[src/rtl/coef_load_pkg.sv]
// Shared constants and FSM encoding for the FIR coefficient-RAM load master.
// Bus geometry: four banks of sixteen entries, bank selected by addr[5:4].
package coef_load_pkg;

    localparam int ADDR_W     = 6;
    localparam int BANK_DEPTH = 16;
    localparam int NUM_BANKS  = 4;
    localparam int MAX_COEF   = BANK_DEPTH * NUM_BANKS;

    typedef logic [ADDR_W-1:0] addr_t;

    typedef enum logic [2:0] {
        ST_IDLE      = 3'd0,
        ST_GUARD_IN  = 3'd1,
        ST_FETCH     = 3'd2,
        ST_WRITE     = 3'd3,
        ST_RD        = 3'd4,
        ST_CHK       = 3'd5,
        ST_GUARD_OUT = 3'd6,
        ST_DONE      = 3'd7
    } state_t;

endpackage

[src/rtl/coef_sum_acc.sv]
// Modular (2^W) running sum with synchronous clear; clear takes priority over add.
module coef_sum_acc #(
    parameter int W = 16
) (
    input  logic         i_clk,
    input  logic         i_rst_n,
    input  logic         i_clr,
    input  logic         i_en,
    input  logic [W-1:0] i_data,
    output logic [W-1:0] o_sum
);

    logic [W-1:0] r_sum;

    // NOTE: sequential state is assigned with <= so every flop samples pre-edge values.
    always_ff @(posedge i_clk or negedge i_rst_n) begin
        if (!i_rst_n) begin
            r_sum <= '0;
        end else if (i_clr) begin
            r_sum <= '0;
        end else if (i_en) begin
            r_sum <= r_sum + i_data;
        end
    end

    assign o_sum = r_sum;

endmodule

[src/rtl/coef_load_master.sv]
// Coefficient-RAM load master: streams NUM_COEF coefficients onto the FIR RAM bus
// inside an update-flag window. Optional readback checksum: define COEF_READBACK_EN.
module coef_load_master
    import coef_load_pkg::*;
#(
    parameter int NUM_COEF  = 64,
    parameter int COEF_W    = 16,
    parameter int GUARD_CYC = 2
) (
    input  logic              iClk_12M,
    input  logic              iRsn,
    input  logic              iStart,
    input  logic              iCoefValid,
    input  logic [COEF_W-1:0] iCoefData,
    output logic              oCoefReady,
    output logic [ADDR_W-1:0] oAddr,
    output logic              oCsn,
    output logic              oWrn,
    output logic [COEF_W-1:0] oWrDt,
    input  logic [COEF_W-1:0] iRdDt,
    output logic              oUpdateFlag,
    output logic              oBusy,
    output logic              oDone,
    output logic              oErr
);

    localparam int                GCNT_W     = (GUARD_CYC > 1) ? $clog2(GUARD_CYC) : 1;
    localparam logic [GCNT_W-1:0] LAST_GUARD = GCNT_W'(GUARD_CYC - 1);
    localparam addr_t             LAST_ADDR  = addr_t'(NUM_COEF - 1);

    state_t            r_state;
    addr_t             r_cnt;
    logic [GCNT_W-1:0] r_guard;
    logic              r_csn;
    logic              r_wrn;
    addr_t             r_addr;
    logic [COEF_W-1:0] r_wrdt;
    logic              r_flag;
    logic              r_ready;
    logic              r_busy;
    logic              r_done;

    state_t            w_state_nxt;
    addr_t             w_cnt_nxt;
    logic [GCNT_W-1:0] w_guard_nxt;
    logic              w_csn_nxt;
    logic              w_wrn_nxt;
    addr_t             w_addr_nxt;
    logic [COEF_W-1:0] w_wrdt_nxt;
    logic              w_flag_nxt;
    logic              w_ready_nxt;
    logic              w_busy_nxt;
    logic              w_done_nxt;
    logic              w_acc_clr;
    logic              w_xfer;
    logic [COEF_W-1:0] w_wr_sum;

    // Ready is only ever high in FETCH, so a transfer implies FETCH.
    assign w_xfer = iCoefValid & r_ready;

    coef_sum_acc #(.W(COEF_W)) u_wr_sum (
        .i_clk   (iClk_12M),
        .i_rst_n (iRsn),
        .i_clr   (w_acc_clr),
        .i_en    (w_xfer),
        .i_data  (iCoefData),
        .o_sum   (w_wr_sum)
    );

`ifdef COEF_READBACK_EN
    logic              r_err;
    logic              r_rd_vld;
    logic              w_err_nxt;
    logic              w_rd_en;
    logic [COEF_W-1:0] w_rd_sum;
    logic [COEF_W-1:0] w_rd_total;

    // Read data trails the read strobe by one cycle; the last word arrives during CHK
    // and is folded in combinationally so CHK decides in a single cycle.
    assign w_rd_en    = r_rd_vld & (r_state == ST_RD);
    assign w_rd_total = w_rd_sum + iRdDt;

    coef_sum_acc #(.W(COEF_W)) u_rd_sum (
        .i_clk   (iClk_12M),
        .i_rst_n (iRsn),
        .i_clr   (w_acc_clr),
        .i_en    (w_rd_en),
        .i_data  (iRdDt),
        .o_sum   (w_rd_sum)
    );

    always_ff @(posedge iClk_12M or negedge iRsn) begin
        if (!iRsn) begin
            r_err    <= 1'b0;
            r_rd_vld <= 1'b0;
        end else begin
            r_err    <= w_err_nxt;
            r_rd_vld <= (r_state == ST_RD);
        end
    end

    assign oErr = r_err;
`else
    logic w_unused;
    assign w_unused = ^{w_wr_sum, iRdDt};
    assign oErr     = 1'b0;
`endif

    always_ff @(posedge iClk_12M or negedge iRsn) begin
        if (!iRsn) begin
            r_state <= ST_IDLE;
            r_cnt   <= '0;
            r_guard <= '0;
            r_csn   <= 1'b1;
            r_wrn   <= 1'b1;
            r_addr  <= '0;
            r_wrdt  <= '0;
            r_flag  <= 1'b0;
            r_ready <= 1'b0;
            r_busy  <= 1'b0;
            r_done  <= 1'b0;
        end else begin
            r_state <= w_state_nxt;
            r_cnt   <= w_cnt_nxt;
            r_guard <= w_guard_nxt;
            r_csn   <= w_csn_nxt;
            r_wrn   <= w_wrn_nxt;
            r_addr  <= w_addr_nxt;
            r_wrdt  <= w_wrdt_nxt;
            r_flag  <= w_flag_nxt;
            r_ready <= w_ready_nxt;
            r_busy  <= w_busy_nxt;
            r_done  <= w_done_nxt;
        end
    end

    always_comb begin
        // NOTE: every next-state value gets a default first, so no path infers a latch.
        w_state_nxt = r_state;
        w_cnt_nxt   = r_cnt;
        w_guard_nxt = r_guard;
        w_csn_nxt   = 1'b1;
        w_wrn_nxt   = 1'b1;
        w_addr_nxt  = r_addr;
        w_wrdt_nxt  = r_wrdt;
        w_flag_nxt  = r_flag;
        w_ready_nxt = 1'b0;
        w_busy_nxt  = r_busy;
        w_done_nxt  = 1'b0;
        w_acc_clr   = 1'b0;
`ifdef COEF_READBACK_EN
        w_err_nxt   = r_err;
`endif

        case (r_state)
            ST_IDLE: begin
                if (iStart) begin
                    w_state_nxt = ST_GUARD_IN;
                    w_flag_nxt  = 1'b1;
                    w_busy_nxt  = 1'b1;
                    w_cnt_nxt   = '0;
                    w_guard_nxt = '0;
                    w_acc_clr   = 1'b1;
`ifdef COEF_READBACK_EN
                    w_err_nxt   = 1'b0;
`endif
                end
            end

            ST_GUARD_IN: begin
                if (r_guard == LAST_GUARD) begin
                    w_state_nxt = ST_FETCH;
                    w_ready_nxt = 1'b1;
                end else begin
                    w_guard_nxt = r_guard + GCNT_W'(1);
                end
            end

            ST_FETCH: begin
                if (w_xfer) begin
                    w_state_nxt = ST_WRITE;
                    w_addr_nxt  = r_cnt;
                    w_wrdt_nxt  = iCoefData;
                    w_csn_nxt   = 1'b0;
                    w_wrn_nxt   = 1'b0;
                end else begin
                    w_ready_nxt = 1'b1;
                end
            end

            ST_WRITE: begin
                if (r_cnt == LAST_ADDR) begin
`ifdef COEF_READBACK_EN
                    w_state_nxt = ST_RD;
                    w_cnt_nxt   = '0;
                    w_addr_nxt  = '0;
                    w_csn_nxt   = 1'b0;
`else
                    w_state_nxt = ST_GUARD_OUT;
                    w_guard_nxt = '0;
`endif
                end else begin
                    w_state_nxt = ST_FETCH;
                    w_cnt_nxt   = r_cnt + addr_t'(1);
                    w_ready_nxt = 1'b1;
                end
            end

`ifdef COEF_READBACK_EN
            ST_RD: begin
                if (r_cnt == LAST_ADDR) begin
                    w_state_nxt = ST_CHK;
                end else begin
                    w_cnt_nxt   = r_cnt + addr_t'(1);
                    w_addr_nxt  = r_cnt + addr_t'(1);
                    w_csn_nxt   = 1'b0;
                end
            end

            ST_CHK: begin
                w_err_nxt   = (w_rd_total != w_wr_sum);
                w_state_nxt = ST_GUARD_OUT;
                w_guard_nxt = '0;
            end
`endif

            ST_GUARD_OUT: begin
                if (r_guard == LAST_GUARD) begin
                    w_state_nxt = ST_DONE;
                    w_flag_nxt  = 1'b0;
                    w_done_nxt  = 1'b1;
                end else begin
                    w_guard_nxt = r_guard + GCNT_W'(1);
                end
            end

            ST_DONE: begin
                w_state_nxt = ST_IDLE;
                w_busy_nxt  = 1'b0;
            end

            default: begin
                w_state_nxt = ST_IDLE;
            end
        endcase
    end

    assign oCoefReady  = r_ready;
    assign oAddr       = r_addr;
    assign oCsn        = r_csn;
    assign oWrn        = r_wrn;
    assign oWrDt       = r_wrdt;
    assign oUpdateFlag = r_flag;
    assign oBusy       = r_busy;
    assign oDone       = r_done;

endmodule

[config.mk]
export PLATFORM = asap7
export DESIGN_NAME = coef_load_master
export DESIGN_NICKNAME = d
export VERILOG_FILES = /design/src/rtl/coef_load_pkg.sv /design/src/rtl/coef_sum_acc.sv /design/src/rtl/coef_load_master.sv
export SDC_FILE = /design/constraint.sdc
export NUM_CORES = 1
export LEC_CHECK = 0
export BUFFER_PORTS_ARGS = -buffer_cell BUFx2_ASAP7_75t_R
export CAP_MARGIN = 20
export CORE_UTILIZATION = 52
export CORNER = TC
export CTS_CLUSTER_DIAMETER = 10
export DETAILED_ROUTE_END_ITERATION = 10
export HOLD_SLACK_MARGIN = 5.0
export MAX_ROUTING_LAYER = M5
export PLACE_DENSITY_LB_ADDON = 0.3
export SYNTH_ARGS = -nofsm -noshare
export SYNTH_HDL_FRONTEND = slang
export SYNTH_SLANG_ARGS = --single-unit
[constraint.sdc]
# times in ps, capacitances in fF
create_clock -name iClk_12M -period 300 [get_ports iClk_12M]
set_clock_uncertainty 5 [all_clocks]
set_input_delay 75 -clock iClk_12M [delete_from_list [all_inputs] [get_ports iClk_12M]]
set_output_delay 75 -clock iClk_12M [all_outputs]
set_load 1 [all_outputs]
==> flow_summary_export.csv, run 1 <==
group,metric,value,unit
power,ir_worst_vdd,4.41,mV
logic_synthesis,syn_area_per_cell,0.147,um2
cells_and_area,layout_commonest_cell,"BUFx2",
timing,rsz0062_at_grt,"no",
routing,drt-total-wl,446,um
setup_path,cp_max_fo,4,
grt,grt_remaining_overflow,0,
die,initial_core_util,55.0,%
cells_and_area,fillCellCount,247,
cells_and_area,final_cell_mix,"52 x BUFx2, 37 x DFFASRHQNx1, 37 x TIEHIx1",
place,dpl_worst_slack,39.8,ps
setup_path,r2r_end,"r_cnt[4]$_DFFE_PN0P_",
power,power_frac_comb,46.9,%
setup_path,crit_path_end,"r_cnt[4]$_DFFE_PN0P_",
clocking,htreeDepth,2,
cells_and_area,fin_util,70.2,%
cells_and_area,final_nets,301,
clocking,clock_sinks,37,
logic_synthesis,ys_top_cells_by_area,"DFFASRHQNx1 54%, AO21x1 7.0%, AND2x2 6.4%",
grt,grt.total_usage,9.41,%
place,post-place-cells,308,
routing,routedWlPerCell,1.41,um
logic_synthesis,synthCells,178,
place,place_hpwl,344,um
clocking,cts-resized-gates,0,
grt,grt_max_degree,28,
die,placementRows,25,
clocking,cts-root-buf,"BUFx2",
grt,grt_pass1_vias,1689,
routing,drtPass1Iterations,2,
power,seq_power_share,38.0,%
timing,fin_crit_sh,86.7,%
clocking,cts_buffers,5,
routing,drc,0,
power,pwr-share-clk,15.1,%
die,die_h,9.08,um
cells_and_area,drive_above_1_share,40.2,%
cells_and_area,finalNonFillerCells,316,
setup_path,cp.depth,4,
min_path,min-delay-path-class,"input port to async pin",
timing,maxSlewHeadroom,62.7,%
routing,num_vias,1731,
power,total_leakage_power,22.9,nW
setup_path,critical_path.top_delay_family,"simple AND/OR/NAND/NOR gates",
place,gp_congestion,0.541,
timing,max_freq,3.85,GHz
logic_synthesis,synth.largest_area_cell,"DFFASRHQNx1",
die,die-area,82.5,um2
timing,fin_crit,260,ps
clocking,cts_tree,"built",
setup_path,start_kind,"flop",
setup_path,worst-path-buf-inv,0,
setup_path,timing.rr.start,"r_cnt[2]$_DFFE_PN0P_",
setup_path,ff2ff_path_depth,4,
routing,routed_via_density,5.48,
place,io_buffers,47,
clocking,cts_buffer_depth,2,
power,p_sw,0.224,mW
logic_synthesis,synth-seq-cells,37,
cells_and_area,diodes,0,
routing,drtAntennaViolNets,0,
timing,finalSetupViolations,0,
clocking,path_clk_slew,34,ps
logic_synthesis,synth-seq-area-share,53.8,%
logic_synthesis,yosysWarnings,1,
logic_synthesis,synth_top_area_share,53.8,%
clocking,hold_buffers,0,
routing,detail_route.iter0.violations,6,
setup_path,cpPeakStageDelay,80,ps
status,status,"finished, final reports clean",
timing,tns,0,ps
power,powerDensity,19700,nW/um2
setup_path,worstSetupStartpoint,"r_cnt[2]$_DFFE_PN0P_",
timing,fin_worst_hold_slack,30.2,ps
clocking,clk_latency,51,ps
die,die_w,9.08,um
cells_and_area,syn_to_final_growth,27.4,%
timing,slew_violations,0,
setup_path,worstPathArrival,289,ps
die,io_pins,65,
job,maxCapViolCount,0,
setup_path,r2r_setup_slack,40,ps
power,internal_power,0.430,mW
timing,finalHoldViolations,0,
timing,setup_slack,39.9,ps
setup_path,required,329,ps
grt,grt_pass1_wl,743,um
logic_synthesis,syn_area,26.1,um2
die,core_area,47.4,um2
setup_path,cp_cell_sequence,"OR3x1 > OR4x1 > NAND2x1 > AO32x2",
setup_path,path_class,"flop to flop",
setup_path,slowest_stage,"DFFASRHQNx1",
timing,max_slew.worst_pin.slew,119,ps
setup_path,end_kind,"flop",
power,swShare,34.3,%
logic_synthesis,ys_types,29,
clocking,post-cts-setup-buffer-count,0,
## cell usage after synthesis, drive strengths merged
master / count
AND2: 19
AND3: 4
AND5: 1
AO21: 27
AO22: 1
AO32: 2
AOI21: 3
BUF: 10
DFFASRHQN: 37
INV: 35
NAND2: 9
NOR2: 1
OA21: 9
OA211: 1
OA31: 1
OAI21: 4
OAI22: 2
OR2: 1
OR3: 5
OR4: 1
TIEHI: 1
TIELO: 1
XNOR2: 3
## power by group through the flow
stage / clock, mW / sequential [mW] / combinational [mW]
floorplan: 0 / 0.254 / 0.228
global placement: 0 / 0.253 / 0.304
detailed placement: 0 / 0.254 / 0.307
CTS: 0.101 / 0.249 / 0.309
global route: 0.103 / 0.252 / 0.324
finish: 0.0989 / 0.249 / 0.307
## kinds of logic after synthesis
family | share of synthesized area (%)
buffers and inverters | 9.45
other | 0.335
xor gates and xnor gates | 1.90
AOI/OAI and AO/OA | 20.0
and+or+nand+nor | 14.6
DFF | 53.8
## worst register-to-register path, stage delays in order (launching register included)
cell	delay (ps)
DFFASRHQNx1	80
OR3x1	46
OR4x1	52
NAND2x1	27
AO32x2	33
## cell type report
class                      count  area [um2]  share of cell area, %
inverter                      35        1.57                   4.74
multi-input combinational     94        9.51                   28.6
tie                           38        1.66                   5.00
tap                           50        1.46                   4.39
sequential                    37        14.0                   42.2
timing repair buffer          54        4.10                   12.3
clock buffer                   8       0.919                   2.76
## state kept, by name (all words and copies together) (netlist names)
| signal | count |
|---|---|
| oWrn | 1 |
| oBusy | 1 |
| r_state | 3 |
| oCoefReady | 1 |
| oWrDt | 16 |
| oDone | 1 |
| oAddr | 6 |
| oUpdateFlag | 1 |
| r_cnt | 6 |
| r_guard | 1 |
## how the worst min path moves through the flow
stage | start | to | cells past startpoint
2_1_floorplan | iRsn | oWrn$_DFF_PN1_ | 0
6_report | iRsn | oWrDt[12]$_DFFE_PN0P_ | 1
5_1_grt | iRsn | oWrDt[12]$_DFFE_PN0P_ | 1
3_3_place_gp | r_cnt[5]$_DFFE_PN0P_ | r_cnt[5]$_DFFE_PN0P_ | 1
3_5_place_dp | r_cnt[5]$_DFFE_PN0P_ | r_cnt[5]$_DFFE_PN0P_ | 1
4_1_cts | iRsn | oWrDt[12]$_DFFE_PN0P_ | 1
## through the flow
stage                     area [um2]  total power, mW
final                           33.2            0.655
after global routing            33.2            0.680
after CTS                       33.2            0.659
after detailed placement        32.3            0.561
after global placement          32.3            0.557
after floorplan                 27.7            0.482
## metal layers
layer | GRT usage [%] | routed length [um]
M2 | 16.0 | 161
M3 | 14.1 | 214
M4 | 2.64 | 49
M5 | 2.71 | 20
M6 | - | 0
M7 | - | 0
No activity file was read; power rests on OpenSTA's default activity.
==> run 2: changes to the inputs <==
--- a/config.mk
+++ b/config.mk
@@ -14,6 +14,7 @@
 export HOLD_SLACK_MARGIN = 5.0
 export MAX_ROUTING_LAYER = M5
 export PLACE_DENSITY_LB_ADDON = 0.3
+export RECOVER_POWER = 50
 export SYNTH_ARGS = -nofsm -noshare
 export SYNTH_HDL_FRONTEND = slang
 export SYNTH_SLANG_ARGS = --single-unit
==> flow_summary_export.csv, run 2 (synthesized netlist as in run 1, its figures left out) <==
group,metric,value,unit
clocking,path_clk_slew,34,ps
timing,max_slew.worst_pin.slew,119,ps
setup_path,cpPeakStageDelay,70,ps
cells_and_area,fillCellCount,249,
cells_and_area,layout_commonest_cell,"BUFx2",
cells_and_area,largest_reg_flops,16,
clocking,htreeDepth,2,
die,die-area,82.5,um2
timing,tns,0,ps
routing,detail_route.iter0.violations,2,
cells_and_area,ff_latch_area,14.0,um2
die,die_w,9.08,um
die,die_h,9.08,um
clocking,clock_sinks,37,
routing,drt-total-wl,444,um
cells_and_area,drive_above_1_share,39.8,%
timing,finalHoldViolations,0,
power,powerDensity,19700,nW/um2
clocking,cts_buffer_depth,2,
clocking,cts_tree,"built",
status,status,"finished, final reports clean",
min_path,min-delay-path-class,"input port to async pin",
setup_path,cp_max_fo,17,
cells_and_area,final_cell_mix,"54 x BUFx2, 37 x DFFASRHQNx1, 37 x TIEHIx1",
job,maxCapViolCount,0,
setup_path,required,343,ps
routing,route.m3.wl,214,um
routing,drtPass1Iterations,2,
clocking,cts-root-buf,"BUFx2",
die,initial_core_util,55.0,%
timing,finalSetupViolations,0,
die,io_pins,65,
setup_path,slowest_stage,"DFFASRHQNx1",
grt,grt_remaining_overflow,0,
timing,max_freq,3.69,GHz
timing,fin_worst_hold_slack,30.2,ps
power,ir_worst_vdd,4.40,mV
place,gp_congestion,0.541,
setup_path,path_class,"flop to flop",
grt,grt_max_degree,28,
grt,grt_pass1_wl,743,um
setup_path,start_kind,"flop",
clocking,cts_buffers,5,
place,io_buffers,47,
cells_and_area,syn_to_final_growth,27.3,%
grt,grt.total_usage,9.41,%
routing,wl_m4,47,um
clocking,hold_buffers,0,
clocking,clk_latency,51,ps
setup_path,worstPathArrival,314,ps
timing,rsz0062_at_grt,"no",
clocking,post-cts-setup-buffer-count,0,
cells_and_area,diodes,0,
die,core_area,47.4,um2
cells_and_area,final_nets,301,
timing,fin_crit_sh,90.3,%
place,place_hpwl,344,um
timing,slew_violations,0,
routing,drtAntennaViolNets,0,
timing,maxSlewHeadroom,62.9,%
power,total_leakage_power,22.8,nW
routing,num_vias,1731,
routing,routedWlPerCell,1.41,um
setup_path,end_kind,"flop",
timing,fin_crit,271,ps
grt,grt_pass1_vias,1689,
cells_and_area,multi_input_area,9.51,um2
clocking,cts-resized-gates,0,
setup_path,cp_cell_sequence,"INVx2 > AND5x2 > INVx1 > AO21x2",
routing,drc,0,
routing,routed_via_density,5.48,
routing,wl_m2,162,um
die,placementRows,25,
## run 2: changes by cell type in the layout (fill, tap and decap cells not counted)
cell,previous run,this run
BUFx2,52,54
INVx1,32,33
BUFx3,6,4
INVx2,3,2
## run 2: layout make-up
class / instances / area share, %
Sequential cell: 37 / 42.2
Multi-Input combinational cell: 94 / 28.6
Timing Repair Buffer: 54 / 12.3
Tie cell: 38 / 5.01
Inverter: 35 / 4.70
Tap cell: 50 / 4.39
Clock buffer: 8 / 2.77
## run 2: path summary, 6_finish.rpt
kind                       slack (ps)               endpoint  depth (start not counted)              startpoint
setup / recovery                   29  oWrDt[14]$_DFFE_PN0P_                          4  r_state[1]$_DFFE_PN0P_
hold / removal                     30  oWrDt[12]$_DFFE_PN0P_                          1                    iRsn
setup reg to reg                   29  oWrDt[14]$_DFFE_PN0P_                          4  r_state[1]$_DFFE_PN0P_
hold reg to reg                    57   r_cnt[5]$_DFFE_PN0P_                          1    r_cnt[5]$_DFFE_PN0P_
max in group asynchronous         173   oCoefReady$_DFF_PN0_                          2                    iRsn
min in group iClk_12M              49   oWrDt[8]$_DFFE_PN0P_                          3            iCoefData[8]
## run 2: per-stage QoR
| stage | power [mW] | instance area (um2) | std cells | utilization [%] | setup slack [ps] |
|---|---|---|---|---|---|
| after detailed placement | 0.561 | 32.3 | 308 | 68.2 | 39.8 |
| after global routing | 0.679 | 33.2 | 316 | 70.1 | 19.5 |
| final | 0.654 | 33.2 | 316 | 70.1 | 29.0 |
| after global placement | 0.557 | 32.3 | 308 | 68.2 | 40.3 |
| after CTS | 0.659 | 33.2 | 316 | 70.2 | 41.9 |
| after floorplan | 0.482 | 27.7 | 214 | - | 50.6 |
## run 2: power breakdown
| group | switching (mW) | internal, mW |
|---|---|---|
| clock network | 0.0458 | 0.0531 |
| registers | 0.0300 | 0.219 |
| logic | 0.148 | 0.158 |
## run 2: worst max-delay path: cells and delay by family (launching register included)
family                 cells  cell delay (ps)
AND/OR/NAND/NOR            1               61
AO/OA/AOI/OAI              1               44
buffers and inverters      2               86
flip-flops                 1               70
## run 2: routing by layer
layer / share of wire [%] / vias up / GRT usage [%]
M5: 4.7 / 0 / 2.71
M4: 11 / 28 / 2.64
M6: 0 / 0 / -
M7: 0 / - / -
M3: 48 / 91 / 14.1
M1: - / 693 / -
M2: 36 / 919 / 16.0
